$ cat config.mk
export PLATFORM = asap7
export DESIGN_NAME = pipe_hazard_regs
export DESIGN_NICKNAME = d
export VERILOG_FILES = /design/src/rtl/pipe_hazard_regs_pkg.sv /design/src/rtl/pipe_hazard_regs_sat_counter.sv /design/src/rtl/pipe_hazard_regs.sv
export SDC_FILE = /design/constraint.sdc
export NUM_CORES = 1
export LEC_CHECK = 0
export BUFFER_PORTS_ARGS = -buffer_cell BUFx2_ASAP7_75t_R
export CORE_ASPECT_RATIO = 0.5
export CORE_MARGIN = 1
export CORE_UTILIZATION = 40
export CORNER = BC
export CTS_BUF_LIST = BUFx4_ASAP7_75t_R BUFx8_ASAP7_75t_R BUFx16f_ASAP7_75t_R
export DETAILED_ROUTE_END_ITERATION = 12
export GPL_TIMING_DRIVEN = 0
export PLACE_DENSITY = 0.68
export SLEW_MARGIN = 20
export SYNTH_ARGS = -nofsm -noshare
export SYNTH_HDL_FRONTEND = slang
export SYNTH_HIERARCHICAL = 1
export SYNTH_MINIMUM_KEEP_SIZE = 0
export SYNTH_SLANG_ARGS = --single-unit
export TNS_END_PERCENT = 10
$ cat constraint.sdc
# times in ps, capacitances in fF
create_clock -name clk -period 340 [get_ports clk]
set_input_delay 68 -clock clk [delete_from_list [all_inputs] [get_ports clk]]
set_output_delay 68 -clock clk [all_outputs]
set_load 5 [all_outputs]
$ cat src/rtl/pipe_hazard_regs_pkg.sv
// Shared pipeline definitions for the IF/ID and ID/EX register slice.
// Provides the NOP encoding, the control-bundle layout and its width,
// the memRead bit position and the all-zero control word used for bubbles.
package pipe_hazard_regs_pkg;

    localparam int CTRL_BUNDLE_W = 9;
    localparam int MEMREAD_IDX   = 3;

    // The control bundle as it sits in ID/EX; the field order fixes the bit indices:
    // [0] regDst [1] aluSrc [2] memToReg [3] memRead [4] memWrite
    // [5] regWrite [7:6] aluOp [8] branch
    typedef struct packed {
        logic       branch;
        logic [1:0] alu_op;
        logic       reg_write;
        logic       mem_write;
        logic       mem_read;
        logic       mem_to_reg;
        logic       alu_src;
        logic       reg_dst;
    } ctrl_t;

    localparam logic [31:0]              NOP_INST  = 32'h0000_0000;
    localparam logic [CTRL_BUNDLE_W-1:0] CTRL_ZERO = '0;

endpackage

$ cat src/rtl/pipe_hazard_regs_sat_counter.sv
// Saturating event counter: counts up by one on each clock with inc=1 and
// stops at all-ones (no wrap).
// Ports: clk (rising edge), rst (async active-low), inc (count enable),
//        count (current value).
module sat_counter #(
    parameter int CNT_W = 16
) (
    input  logic             clk,
    input  logic             rst,
    input  logic             inc,
    output logic [CNT_W-1:0] count
);

    logic [CNT_W-1:0] count_q, count_d;

    always_comb begin
        count_d = count_q;
        if (inc && (count_q != {CNT_W{1'b1}})) begin
            count_d = count_q + CNT_W'(1);
        end
    end

    always_ff @(posedge clk or negedge rst) begin
        if (!rst) count_q <= '0;
        else      count_q <= count_d;
    end

    assign count = count_q;

endmodule

$ cat src/rtl/pipe_hazard_regs.sv
// IF/ID and ID/EX pipeline registers of the 5-stage MIPS datapath, acting on
// the hazard-unit controls (IF_ID_write hold, controlSel bubble, IF_flush
// squash) and returning ID_EX_memRead / ID_EX_Rt to the hazard unit.
// Ports:
//   clk, rst (async active-low)
//   IF_ID_write, controlSel, IF_flush      hazard controls
//   pcPlus4_in, inst_in                    IF stage inputs
//   ctrl_in, readData1/2_in, signExt_in,
//   Rs_in, Rt_in, Rd_in                    ID stage inputs
//   IF_ID_*                                IF/ID register contents
//   ID_EX_*                                ID/EX register contents
//   stallCount, bubbleCount, flushCount    saturating event counters
module pipe_hazard_regs
    import pipe_hazard_regs_pkg::*;
#(
    parameter int WIDTH       = 32,
    parameter int CTRL_W      = CTRL_BUNDLE_W,
    parameter int MEMREAD_BIT = MEMREAD_IDX,
    parameter int CNT_W       = 16
) (
    input  logic              clk,
    input  logic              rst,
    input  logic              IF_ID_write,
    input  logic              controlSel,
    input  logic              IF_flush,
    input  logic [WIDTH-1:0]  pcPlus4_in,
    input  logic [WIDTH-1:0]  inst_in,
    input  logic [CTRL_W-1:0] ctrl_in,
    input  logic [WIDTH-1:0]  readData1_in,
    input  logic [WIDTH-1:0]  readData2_in,
    input  logic [WIDTH-1:0]  signExt_in,
    input  logic [4:0]        Rs_in,
    input  logic [4:0]        Rt_in,
    input  logic [4:0]        Rd_in,
    output logic [WIDTH-1:0]  IF_ID_pcPlus4,
    output logic [WIDTH-1:0]  IF_ID_inst,
    output logic              IF_ID_valid,
    output logic [CTRL_W-1:0] ID_EX_ctrl,
    output logic [WIDTH-1:0]  ID_EX_readData1,
    output logic [WIDTH-1:0]  ID_EX_readData2,
    output logic [WIDTH-1:0]  ID_EX_signExt,
    output logic [4:0]        ID_EX_Rs,
    output logic [4:0]        ID_EX_Rt,
    output logic [4:0]        ID_EX_Rd,
    output logic              ID_EX_memRead,
    output logic              ID_EX_valid,
    output logic [CNT_W-1:0]  stallCount,
    output logic [CNT_W-1:0]  bubbleCount,
    output logic [CNT_W-1:0]  flushCount
);

    logic [WIDTH-1:0]  if_pc_q, if_pc_d;
    logic [WIDTH-1:0]  if_inst_q, if_inst_d;
    logic              if_valid_q, if_valid_d;
    logic [CTRL_W-1:0] ex_ctrl_q, ex_ctrl_d;
    logic [WIDTH-1:0]  ex_rd1_q, ex_rd1_d;
    logic [WIDTH-1:0]  ex_rd2_q, ex_rd2_d;
    logic [WIDTH-1:0]  ex_se_q, ex_se_d;
    logic [4:0]        ex_rs_q, ex_rs_d;
    logic [4:0]        ex_rt_q, ex_rt_d;
    logic [4:0]        ex_rd_q, ex_rd_d;
    logic              ex_valid_q, ex_valid_d;

    logic stall_ev, bubble_ev, flush_ev;

    // IF/ID: a stall outranks a flush, because the branch sitting in ID is
    // itself stalled and its taken/not-taken decision is not yet trustworthy.
    always_comb begin
        if_pc_d    = if_pc_q;
        if_inst_d  = if_inst_q;
        if_valid_d = if_valid_q;
        flush_ev   = 1'b0;
        if (IF_ID_write) begin
            if_pc_d = pcPlus4_in;
            if (IF_flush) begin
                if_inst_d  = WIDTH'(NOP_INST);
                if_valid_d = 1'b0;
                flush_ev   = 1'b1;
            end else begin
                if_inst_d  = inst_in;
                if_valid_d = 1'b1;
            end
        end
    end

    assign stall_ev = !IF_ID_write;

    // A squashed IF/ID slot must not reach EX with live control either, so an
    // invalid IF/ID forces a bubble just like controlSel=0.
    assign bubble_ev = !controlSel || !if_valid_q;

    always_comb begin
        ex_rd1_d   = readData1_in;
        ex_rd2_d   = readData2_in;
        ex_se_d    = signExt_in;
        ex_rs_d    = Rs_in;
        ex_rt_d    = Rt_in;
        ex_rd_d    = Rd_in;
        ex_ctrl_d  = ctrl_in;
        ex_valid_d = 1'b1;
        if (bubble_ev) begin
            ex_ctrl_d  = CTRL_W'(CTRL_ZERO);
            ex_valid_d = 1'b0;
        end
    end

    always_ff @(posedge clk or negedge rst) begin
        if (!rst) begin
            if_pc_q    <= '0;
            if_inst_q  <= '0;
            if_valid_q <= 1'b0;
            ex_ctrl_q  <= '0;
            ex_rd1_q   <= '0;
            ex_rd2_q   <= '0;
            ex_se_q    <= '0;
            ex_rs_q    <= '0;
            ex_rt_q    <= '0;
            ex_rd_q    <= '0;
            ex_valid_q <= 1'b0;
        end else begin
            if_pc_q    <= if_pc_d;
            if_inst_q  <= if_inst_d;
            if_valid_q <= if_valid_d;
            ex_ctrl_q  <= ex_ctrl_d;
            ex_rd1_q   <= ex_rd1_d;
            ex_rd2_q   <= ex_rd2_d;
            ex_se_q    <= ex_se_d;
            ex_rs_q    <= ex_rs_d;
            ex_rt_q    <= ex_rt_d;
            ex_rd_q    <= ex_rd_d;
            ex_valid_q <= ex_valid_d;
        end
    end

    assign IF_ID_pcPlus4   = if_pc_q;
    assign IF_ID_inst      = if_inst_q;
    assign IF_ID_valid     = if_valid_q;
    assign ID_EX_ctrl      = ex_ctrl_q;
    assign ID_EX_readData1 = ex_rd1_q;
    assign ID_EX_readData2 = ex_rd2_q;
    assign ID_EX_signExt   = ex_se_q;
    assign ID_EX_Rs        = ex_rs_q;
    assign ID_EX_Rt        = ex_rt_q;
    assign ID_EX_Rd        = ex_rd_q;
    assign ID_EX_valid     = ex_valid_q;
    // Taken from the registered ctrl so a bubble clears it, which ends a
    // load-use stall after exactly one cycle.
    assign ID_EX_memRead   = ex_ctrl_q[MEMREAD_BIT];

    sat_counter #(.CNT_W(CNT_W)) u_stall_cnt (
        .clk(clk), .rst(rst), .inc(stall_ev), .count(stallCount)
    );

    sat_counter #(.CNT_W(CNT_W)) u_bubble_cnt (
        .clk(clk), .rst(rst), .inc(bubble_ev), .count(bubbleCount)
    );

    sat_counter #(.CNT_W(CNT_W)) u_flush_cnt (
        .clk(clk), .rst(rst), .inc(flush_ev), .count(flushCount)
    );

endmodule
==> impl_metrics.ini, run 1 <==
[outcome]
outcome = completed

[setup_path]
critical_path_peak_fanout = 10
cpMaxStageDelayCell = DFFASRHQNx1
slowest_delay_ps = 45
critPathCaptureType = primary output
crit_path_cell_trace = INVx1, BUFx3, BUFx2
critical-path-top-delay-family = buffers and inverters
crit_required_ps = 272
path_class = flop to primary output
cp_num_buf_inv = 3
critPathArrivalTime_ps = 169
cp-start-kind = flop

[synth]
syn_avg_cell_area_um2 = 0.1752
yosysUniqueCellTypes = 26
synth_cells = 776
synth_top_area_share = 0.6523
yosys_register_bits = 234
yosysWarnings = 35
synth_top_cell_by_area = DFFASRHQNx1
synth_common_cells = 237 x INVx1, 234 x DFFASRHQNx1, 38 x NOR2x1, 36 x AND2x2
synthFlopType = DFFASRHQNx1
synthTopCellsByArea = DFFASRHQNx1 65%, INVx1 7.6%, AO31x2 5.5%, NOR2x1 2.4%, AO21x2 2.4%
ys_seq_area_frac = 0.6523
postSynth.asyncResetShare = 1.000
syn_area_um2 = 136.0
synthMostInstantiatedCell = INVx1

[sta]
layout_min_cycle_time_ps = 236.8
final_hold_viol_count = 0
finalCritPeriodShare = 0.6965
worst_pin_slew_ps = 201.5
skew_ps = 7.195
fmax_ghz = 4.223
grt_setup_unrepaired = no
slew_violations = 0
setup_violations = 0
slew_headroom = 0.3704

[global_routing]
grt_first_pass_wirelength_mm = 5.050
grt_use_total = 0.09403
overflow = 0
grt_pass1_vias = 9375
grt_max_degree = 84

[power_and_ir_drop]
power_frac_comb = 0.299
p_seq_frac = 0.415
p_switching_uw = 885.6
clkPwrFrac = 0.286
swShare = 0.3488
power_leakage_nw = 83.25
peakVddDrop_mv = 5.490
cellInternalPower_mw = 1.653
p_per_area_mw_per_mm2 = 13290

[clock_network]
cts_tree = done
cts-root-buf = BUFx8
insertion_delay_ps = 63
cts-htree-levels = 1
cts.path.max_buffers = 3
clk_pin_slew_ps = 15
cts_buffers = 13
clock_sinks = 234

[placement]
dp_cells = 1548
dp_hpwl_mm = 2.705
place_area_um2 = 181.0
gp_congestion = 0.6005
io_buffers = 422

[drt]
drt-pass1-iter-count = 3
wl_per_cell_um = 2.069
vias = 9806
route.detailed.drc = 0
antenna_left = 0
wl_m4_um = 294
routed_via_density = 5.972
wirelength_mm = 3.398
routedLengthm2_um = 957
drtIter0Drc = 176
route.m3.wl_mm = 1.726

[die]
start_util = 0.4117
die_y_um = 15.04
num_io_pins = 424
chipWidth_um = 28.08
rows = 47
coreArea_um2 = 330.3
dieArea_um2 = 422.2

[min_path]
hold_path_class = primary input to flop

[finish]
antenna_cells = 0
final_core_util = 0.5783
syn_to_final_growth_pct = 40.46
drive_above_1_share = 0.4423
nets = 1706
fin_cells = 1642
design_area_um2 = 191.0

[flow_run]
max-cap-violations = 0
-- path summary, 6_finish.rpt --
check / slack (ps) / cells past startpoint / startpoint / endpoint
setup / recovery: 103 / 3 / IF_ID_valid$_DFFE_PN0P_ / IF_ID_valid
hold / removal: 3 / 1 / signExt_in[20] / ID_EX_signExt[20]$_DFF_PN0_
setup reg to reg: 121 / 7 / IF_ID_valid$_DFFE_PN0P_ / u_bubble_cnt/count[5]$_DFFE_PN0P_
hold reg to reg: 39 / 1 / IF_ID_valid$_DFFE_PN0P_ / IF_ID_valid$_DFFE_PN0P_
max in group asynchronous: 205 / 2 / rst / u_bubble_cnt/count[12]$_DFFE_PN0P_
min in group asynchronous: 7 / 1 / rst / IF_ID_inst[14]$_DFFE_PN0P_
-- what timing repair did --
item / 4_1_cts / 5_1_grt
endpoints found under the setup margin: 0 / 0
hold buffers: 0 / 72
setup buffers: 0 / 0
endpoints found under the hold margin: 0 / 72
resized for setup: 0 / 0
-- stage by stage --
step	setup TNS [ps]	hold slack (ps)	worst slack, ps	power (mW)
2_1_floorplan	0	37.34	117.8	1.562
3_3_place_gp	-3662	38.60	-36.62	1.814
3_5_place_dp	0	38.71	95.94	1.814
4_1_cts	0	0.2761	101.6	2.534
5_1_grt	0	-0.4481	95.69	2.611
6_report	0	2.938	103.2	2.539
-- worst reg2reg max path, stage by stage, from the launching register on --
cell         delay [ps]
DFFASRHQNx1          45
INVx1                13
BUFx3                22
NAND2x1              17
INVx1                14
OR4x1                40
OR4x1                31
XNOR2x2              21
-- power groups by stage --
| stage | Sequential, mW | Clock (mW) | Combinational [mW] |
|---|---|---|---|
| CTS | 1.05 | 0.736 | 0.746 |
| floorplan | 1.06 | 0 | 0.505 |
| finish | 1.05 | 0.726 | 0.760 |
| global placement | 1.08 | 0 | 0.736 |
| global route | 1.06 | 0.765 | 0.788 |
| detailed placement | 1.07 | 0 | 0.744 |
-- flip-flops by register name (all words and copies together), names as in the netlist --
name	cells
ID_EX_signExt	32
ID_EX_valid	1
ID_EX_Rt	5
IF_ID_pcPlus4	32
IF_ID_inst	32
u_stall_cnt/count	16
IF_ID_valid	1
ID_EX_readData1	32
ID_EX_Rd	5
ID_EX_readData2	32
u_flush_cnt/count	16
u_bubble_cnt/count	16
ID_EX_ctrl	9
ID_EX_Rs	5
-- area by class of cell --
class	instances	area [um^2]
plain buffers	26	3.747
clock buffers	18	4.461
clock inverters	4	0.3353
fillers	1627	139.3
inverters	239	10.50
multi-input cells	273	32.86
flip-flops and latches	234	88.70
well taps	118	3.441
tie cells	234	10.24
repair buffers	496	36.73
-- logic make-up (layout without fill, tap and decap cells) --
kind of cell,Yosys count,in the layout,share of synthesized area
AO/OA/AOI/OAI,95,95,0.1029
XOR/XNOR,27,27,0.03313
buffers and inverters,265,783,0.1047
flip-flops,234,234,0.6523
other,4,234,0.001287
AND/OR/NAND/NOR,151,151,0.1056
-- per-layer routing --
metal | GRT usage | vias to the layer above | share of wire
M3 | 0.1972 | 711 | 0.51
M1 | - | 3527 | -
M5 | 0.06588 | 0 | 0.12
M2 | 0.1655 | 5165 | 0.28
M4 | 0.03565 | 403 | 0.087
M6 | 0 | 0 | 0
M7 | 0 | - | 0
-- placed cells by master (no fill, tap or decap), types with 15 or more instances in the layout --
cell,Yosys,layout
OR3x1,27,27
AND2x2,36,36
BUFx2,7,500
AO31x2,32,32
XNOR2x2,15,15
DFFASRHQNx1,234,234
AO21x2,32,32
OR4x1,24,24
INVx1,237,237
TIEHIx1,4,234
NOR2x1,38,38
Power figures use the tool's default switching activity.
==> inputs of run 2 (changes only) <==
--- a/config.mk
+++ b/config.mk
@@ -5,6 +5,7 @@
 export SDC_FILE = /design/constraint.sdc
 export NUM_CORES = 1
 export LEC_CHECK = 0
+export ABC_AREA = 1
 export BUFFER_PORTS_ARGS = -buffer_cell BUFx2_ASAP7_75t_R
 export CORE_ASPECT_RATIO = 0.5
 export CORE_MARGIN = 1
@@ -13,7 +14,7 @@
 export CTS_BUF_LIST = BUFx4_ASAP7_75t_R BUFx8_ASAP7_75t_R BUFx16f_ASAP7_75t_R
 export DETAILED_ROUTE_END_ITERATION = 12
 export GPL_TIMING_DRIVEN = 0
-export PLACE_DENSITY = 0.68
+export PLACE_DENSITY = 0.7
 export SLEW_MARGIN = 20
 export SYNTH_ARGS = -nofsm -noshare
 export SYNTH_HDL_FRONTEND = slang
==> constraint.sdc (replaced) <==
# times in ps, capacitances in fF
create_clock -name clk -period 190 [get_ports clk]
set_input_delay 38 -clock clk [delete_from_list [all_inputs] [get_ports clk]]
set_output_delay 38 -clock clk [all_outputs]
set_load 5 [all_outputs]
==> impl_metrics.ini, run 2 <==
[setup_path]
slowest_delay_ps = 56
cpMaxStageDelayCell = DFFASRHQNx1
path_class = flop to primary output
critPathCaptureType = primary output
critPathArrivalTime_ps = 156
r2r-start = u_flush_cnt/count[4]$_DFFE_PN0P_
worstSetupStartpoint = u_stall_cnt/count[6]$_DFFE_PN0P_
cp-start-kind = flop
crit_required_ps = 152
critical_path_peak_fanout = 4
crit_path_cell_trace = INVx1, BUFx3

[sta]
fin_setup_tns_ps = -27.62
fin_ws_ps = -4.275
fmax_ghz = 5.147
slew_violations = 0
final_hold_viol_count = 0
slew_headroom = 0.5050
layout_min_cycle_time_ps = 194.3
setup_violations = 18
holdWs_ps = 0.2875
worst_pin_slew_ps = 158.4
skew_ps = 5.576
grt_setup_unrepaired = yes
finalCritPeriodShare = 1.022

[die]
num_io_pins = 424
rows = 49
chipWidth_um = 29.11
coreArea_um2 = 357.9
die_y_um = 15.56
dieArea_um2 = 452.9
start_util = 0.4107

[drt]
antenna_left = 0
drt-pass1-iter-count = 4
vias = 12595
wirelength_mm = 4.333
drtIter0Drc = 174
wl_per_cell_um = 1.935
route.detailed.drc = 0
routed_via_density = 5.625

[power_and_ir_drop]
clkPwrFrac = 0.235
peakVddDrop_mv = 12.59
power_leakage_nw = 114.3
power_frac_comb = 0.392
swShare = 0.3814
cellInternalPower_mw = 3.329
p_per_area_mw_per_mm2 = 22740
power_mw = 5.381
p_switching_mw = 2.052
p_seq_frac = 0.372

[synth]
yosysWarnings = 35
synth_common_cells = 286 x INVx1, 234 x DFFASRHQNx1, 124 x NAND2x1, 89 x OAI21x1, 57 x NOR2x1
synthMostInstantiatedCell = INVx1
synthAdderAreaFrac = 0
syn_avg_cell_area_um2 = 0.1567
synth_xor_area_frac = 0.04255
ys_seq_area_frac = 0.6034
syn_area_um2 = 147.0
synthFlopType = DFFASRHQNx1
yosysUniqueCellTypes = 22
synthTopCellsByArea = DFFASRHQNx1 60%, INVx1 8.5%, NAND2x1 7.4%, OAI21x1 7.1%, XOR2x2 4.3%
synth_top_area_share = 0.6034
synth_comb_area_leader = simple AND/OR/NAND/NOR gates
synth_top_cell_by_area = DFFASRHQNx1
synth_cells = 938
yosys_register_bits = 234
synthSimpleGateAreaFrac = 0.1718
postSynth.asyncResetShare = 1.000
synth-compound-area-share = 0.07716

[finish]
final_common_cell = BUFx2
nets = 2301
fill_cells = 1721
final_core_util = 0.6610
drive_above_1_share = 0.5066
syn_to_final_growth_pct = 60.93
antenna_cells = 0
final_cell_mix = 864 x BUFx2, 264 x INVx1, 234 x DFFASRHQNx1, 234 x TIEHIx1, 122 x NAND2x1
design_area_um2 = 236.6

[outcome]
violations = setup timing
outcome = finished with violations

[clock_network]
cts-root-buf = BUFx8
clk_pin_slew_ps = 17
insertion_delay_ps = 62
cts.path.max_buffers = 3
clock_sinks = 234
cts_buffers = 13
cts-htree-levels = 1
cts_tree = done

[placement]
io_buffers = 421
gp_congestion = 0.5877
dp_hpwl_mm = 2.897
place_area_um2 = 192.6

[global_routing]
grt_first_pass_wirelength_mm = 5.932
overflow = 0
grt_pass1_vias = 11570
grt_max_degree = 71
grt_use_total = 0.1034

[min_path]
hp-start = pcPlus4_in[20]
hold_path_class = primary input to flop

[flow_run]
max-cap-violations = 0
## run 2: cell count changes after synthesis, moves of 16 or more
cell / before / now
NAND2x1: 4 / 124
OAI21x1: 9 / 89
INVx1: 237 / 286
XOR2x2: 0 / 39
AO21x2: 32 / 0
AO31x2: 32 / 0
AND2x2: 36 / 5
OR3x1: 27 / 0
OR4x1: 24 / 0
NOR2x1: 38 / 57
NAND2x2: 0 / 16
## run 2: final timing paths
kind                                                          end  cells past startpoint  slack [ps]
worst min-delay path                IF_ID_pcPlus4[20]$_DFFE_PN0P_                      4         0.3
max in group asynchronous           ID_EX_readData2[28]$_DFF_PN0_                      5          74
worst max register to register  u_flush_cnt/count[14]$_DFFE_PN0P_                      9          -3
worst max-delay path                                stallCount[6]                      2          -4
min in group asynchronous               IF_ID_inst[6]$_DFFE_PN0P_                      4          12
worst min register to register      IF_ID_pcPlus4[17]$_DFFE_PN0P_                      1          38
## run 2: logic make-up after synthesis
family	Yosys count
buffers and inverters	310
AND/OR/NAND/NOR	253
flip-flops	234
AO/OA/AOI/OAI	98
XOR/XNOR	39
other	4
## run 2: timing repair
| item | CTS | global route |
|---|---|---|
| setup buffers | 11 | 8 |
| pin swaps | 7 | 6 |
| hold buffers | 350 | 136 |
| gates resized for setup | 71 | 35 |
| endpoints found under the hold margin | 219 | 126 |
| setup endpoints to repair | 63 | 64 |
## run 2: area by class of cell
class,instances,area (um^2),area share
flip-flops and latches,234,88.70,0.3749
repair buffers,929,70.57,0.2983
tie cells,234,10.24,0.04326
clock buffers,17,4.287,0.01812
plain buffers,20,2.624,0.01109
multi-input cells,390,43.16,0.1824
well taps,123,3.587,0.01516
inverters,290,13.27,0.05608
clock inverters,2,0.1604,0.0006779
## run 2: power groups by stage
stage          Combinational (mW)  Sequential [mW]  Clock (mW)
3_5_place_dp                 1.71             2.04           0
2_1_floorplan                1.24             2.00           0
6_report                     2.11             2.00        1.27
3_3_place_gp                 1.69             2.05           0
5_1_grt                      2.19             2.02        1.32
4_1_cts                      1.98             2.01        1.27
## run 2: layer usage
layer / global-route usage / vias up / wire length, um
M6: 0 / 4 / 0
M2: 0.1889 / 6568 / 1199
M7: 0.001383 / - / 9
M3: 0.2353 / 846 / 2379
M5: 0.05457 / 4 / 433
M4: 0.02409 / 424 / 310
M1: - / 4749 / -
## run 2: worst max-delay path, delay by kind of cell, from the launching register on
kind | cells | cell delay [ps]
buffers and inverters | 2 | 37
flip-flops | 1 | 56
## run 2: through the flow
step	setup WS, ps	cells
floorplan	-4.827	1168
global route	-10.76	2239
CTS	-10.44	2095
detailed placement	-16.69	1715
global placement	-164.2	1712
finish	-4.275	2239
==> inputs of run 3 (changes only) <==
--- a/config.mk
+++ b/config.mk
@@ -14,7 +14,7 @@
 export CTS_BUF_LIST = BUFx4_ASAP7_75t_R BUFx8_ASAP7_75t_R BUFx16f_ASAP7_75t_R
 export DETAILED_ROUTE_END_ITERATION = 12
 export GPL_TIMING_DRIVEN = 0
-export PLACE_DENSITY = 0.7
+export PLACE_DENSITY = 0.67
 export SLEW_MARGIN = 20
 export SYNTH_ARGS = -nofsm -noshare
 export SYNTH_HDL_FRONTEND = slang
==> constraint.sdc (replaced) <==
# times in ps, capacitances in fF
create_clock -name clk -period 230 [get_ports clk]
set_input_delay 46 -clock clk [delete_from_list [all_inputs] [get_ports clk]]
set_output_delay 46 -clock clk [all_outputs]
set_load 5 [all_outputs]
==> impl_metrics.ini, run 3 (synthesis results as in run 2) <==
[outcome]
outcome = completed

[drt]
drtIter0Drc = 165
antenna_left = 0
wirelength_mm = 3.986
routedLengthm2_mm = 1.129
drt-pass1-iter-count = 4
wl_m4_um = 297
wl_per_cell_um = 1.959
vias = 11620
routed_via_density = 5.710
route.detailed.drc = 0
route.m3.wl_mm = 2.117

[clock_network]
clock_sinks = 234
clk_pin_slew_ps = 18
cts_setup_buffers = 0
insertion_delay_ps = 62
cts.path.max_buffers = 3
cts-root-buf = BUFx8
cts_tree = done
cts-htree-levels = 1
cts_buffers = 13
cts_resized = 0

[global_routing]
grt_pass1_vias = 11870
grt_use_total = 0.1051
grt_first_pass_wirelength_mm = 6.070
grt_max_degree = 81
overflow = 0

[sta]
finalCritPeriodShare = 0.9405
layout_min_cycle_time_ps = 216.3
fin_ws_ps = 13.69
slew_headroom = 0.3998
worst_pin_slew_ps = 192.1
fmax_ghz = 4.623
setup_violations = 0
skew_ps = 5.619
grt_setup_unrepaired = no
final_hold_viol_count = 0
slew_violations = 0

[die]
num_io_pins = 424
rows = 49
start_util = 0.4107
dieArea_um2 = 452.9
die_y_um = 15.56
chipWidth_um = 29.11
coreArea_um2 = 357.9

[power_and_ir_drop]
power_leakage_nw = 100.8
p_per_area_mw_per_mm2 = 19380
peakVddDrop_mv = 11.86

[setup_path]
crit_path_cell_trace = INVx1, BUFx2, BUFx2
r2r-start = u_stall_cnt/count[1]$_DFFE_PN0P_
critPathCaptureType = primary output
critical-path-top-delay-family = buffers and inverters
path_class = flop to primary output
cp-start-kind = flop
cpMaxStageDelayCell = DFFASRHQNx1
crit_required_ps = 184
crit_top_cell = BUFx2
r2r-end = u_stall_cnt/count[0]$_DFFE_PN0P_
critPathArrivalTime_ps = 170
critical_path_peak_fanout = 10
reg2reg_slack_ps = 24
r2r_cells = 5
slowest_delay_ps = 46
cp_num_buf_inv = 3

[placement]
gp_congestion = 0.6089
dp_hpwl_mm = 3.041
dp_slack_ps = 9.059
io_buffers = 421
place_area_um2 = 192.4

[min_path]
whs_path_depth = 4
hold_path_end = IF_ID_inst[31]$_DFFE_PN0P_
hold_path_class = primary input to flop
hp-start = inst_in[31]

[finish]
syn_to_final_growth_pct = 48.99
final_cell_mix = 722 x BUFx2, 286 x INVx1, 234 x DFFASRHQNx1, 234 x TIEHIx1, 124 x NAND2x1
design_area_um2 = 219.0
drive_above_1_share = 0.4409
nets = 2095
final_common_cell = BUFx2
antenna_cells = 0

[flow_run]
max-cap-violations = 0
## run 3: area by class of cell
type	count	area, um^2
Buffer	20	2.377
Fill cell	1784	138.9
Multi-Input combinational cell	390	42.85
Clock buffer	17	4.287
Clock inverter	4	0.5686
Sequential cell	234	88.70
Timing Repair Buffer	723	53.52
Tie cell	234	10.24
Tap cell	123	3.587
Inverter	290	12.90
## run 3: how the worst max path moves through the flow
| stage | start | cells after the start | slack, ps | endpoint |
|---|---|---|---|---|
| finish | IF_ID_valid$_DFFE_PN0P_ | 3 | 14 | IF_ID_valid |
| global route | IF_ID_valid$_DFFE_PN0P_ | 3 | 8 | IF_ID_valid |
| CTS | IF_ID_valid$_DFFE_PN0P_ | 3 | 15 | IF_ID_valid |
| detailed placement | IF_ID_write | 8 | 9 | u_flush_cnt/count[7]$_DFFE_PN0P_ |
| global placement | rst | 1 | -132 | ID_EX_signExt[12]$_DFF_PN0_ |
| floorplan | IF_ID_write | 8 | 21 | u_flush_cnt/count[7]$_DFFE_PN0P_ |
## run 3: report_power, final
part / leakage (nW) / switching [mW] / internal [mW]
Sequential: 27.1 / 0.207 / 1.44
Combinational: 69.2 / 0.898 / 0.624
Clock: 4.49 / 0.541 / 0.529
Total: 101 / 1.65 / 2.60
## run 3: repair_timing
action	CTS	global route
endpoints found under the hold margin	226	3
endpoints found under the setup margin	0	0
hold buffers	298	1
## run 3: worst reg2reg max path: cells and delay by family, from the launching register on
| family | cells | stage delay [ps] |
|---|---|---|
| flip-flops | 1 | 59 |
| AND/OR/NAND/NOR | 3 | 58 |
| AO/OA/AOI/OAI | 1 | 40 |
| XOR/XNOR | 1 | 37 |
## run 3: metrics by stage
step | TNS [ps] | hold slack [ps] | total power [mW] | util | std cells
5_1_grt | 0 | 0.3011 | 4.370 | 0.6120 | 2035
3_5_place_dp | 0 | 38.17 | 3.094 | 0.5375 | 1715
4_1_cts | 0 | 1.724 | 4.267 | 0.6118 | 2034
3_3_place_gp | -23861 | 37.95 | 3.086 | 0.5346 | 1712
6_report | 0 | 4.031 | 4.244 | 0.6120 | 2035
2_1_floorplan | 0 | 29.10 | 2.673 | - | 1168
## run 3: layer usage
metal	up-vias	GRT usage	share of wire
M6	0	0	0
M3	741	0.2405	0.53
M5	0	0.05734	0.11
M2	6110	0.1880	0.28
M4	429	0.02619	0.075
M7	-	0	0
M1	4340	-	-
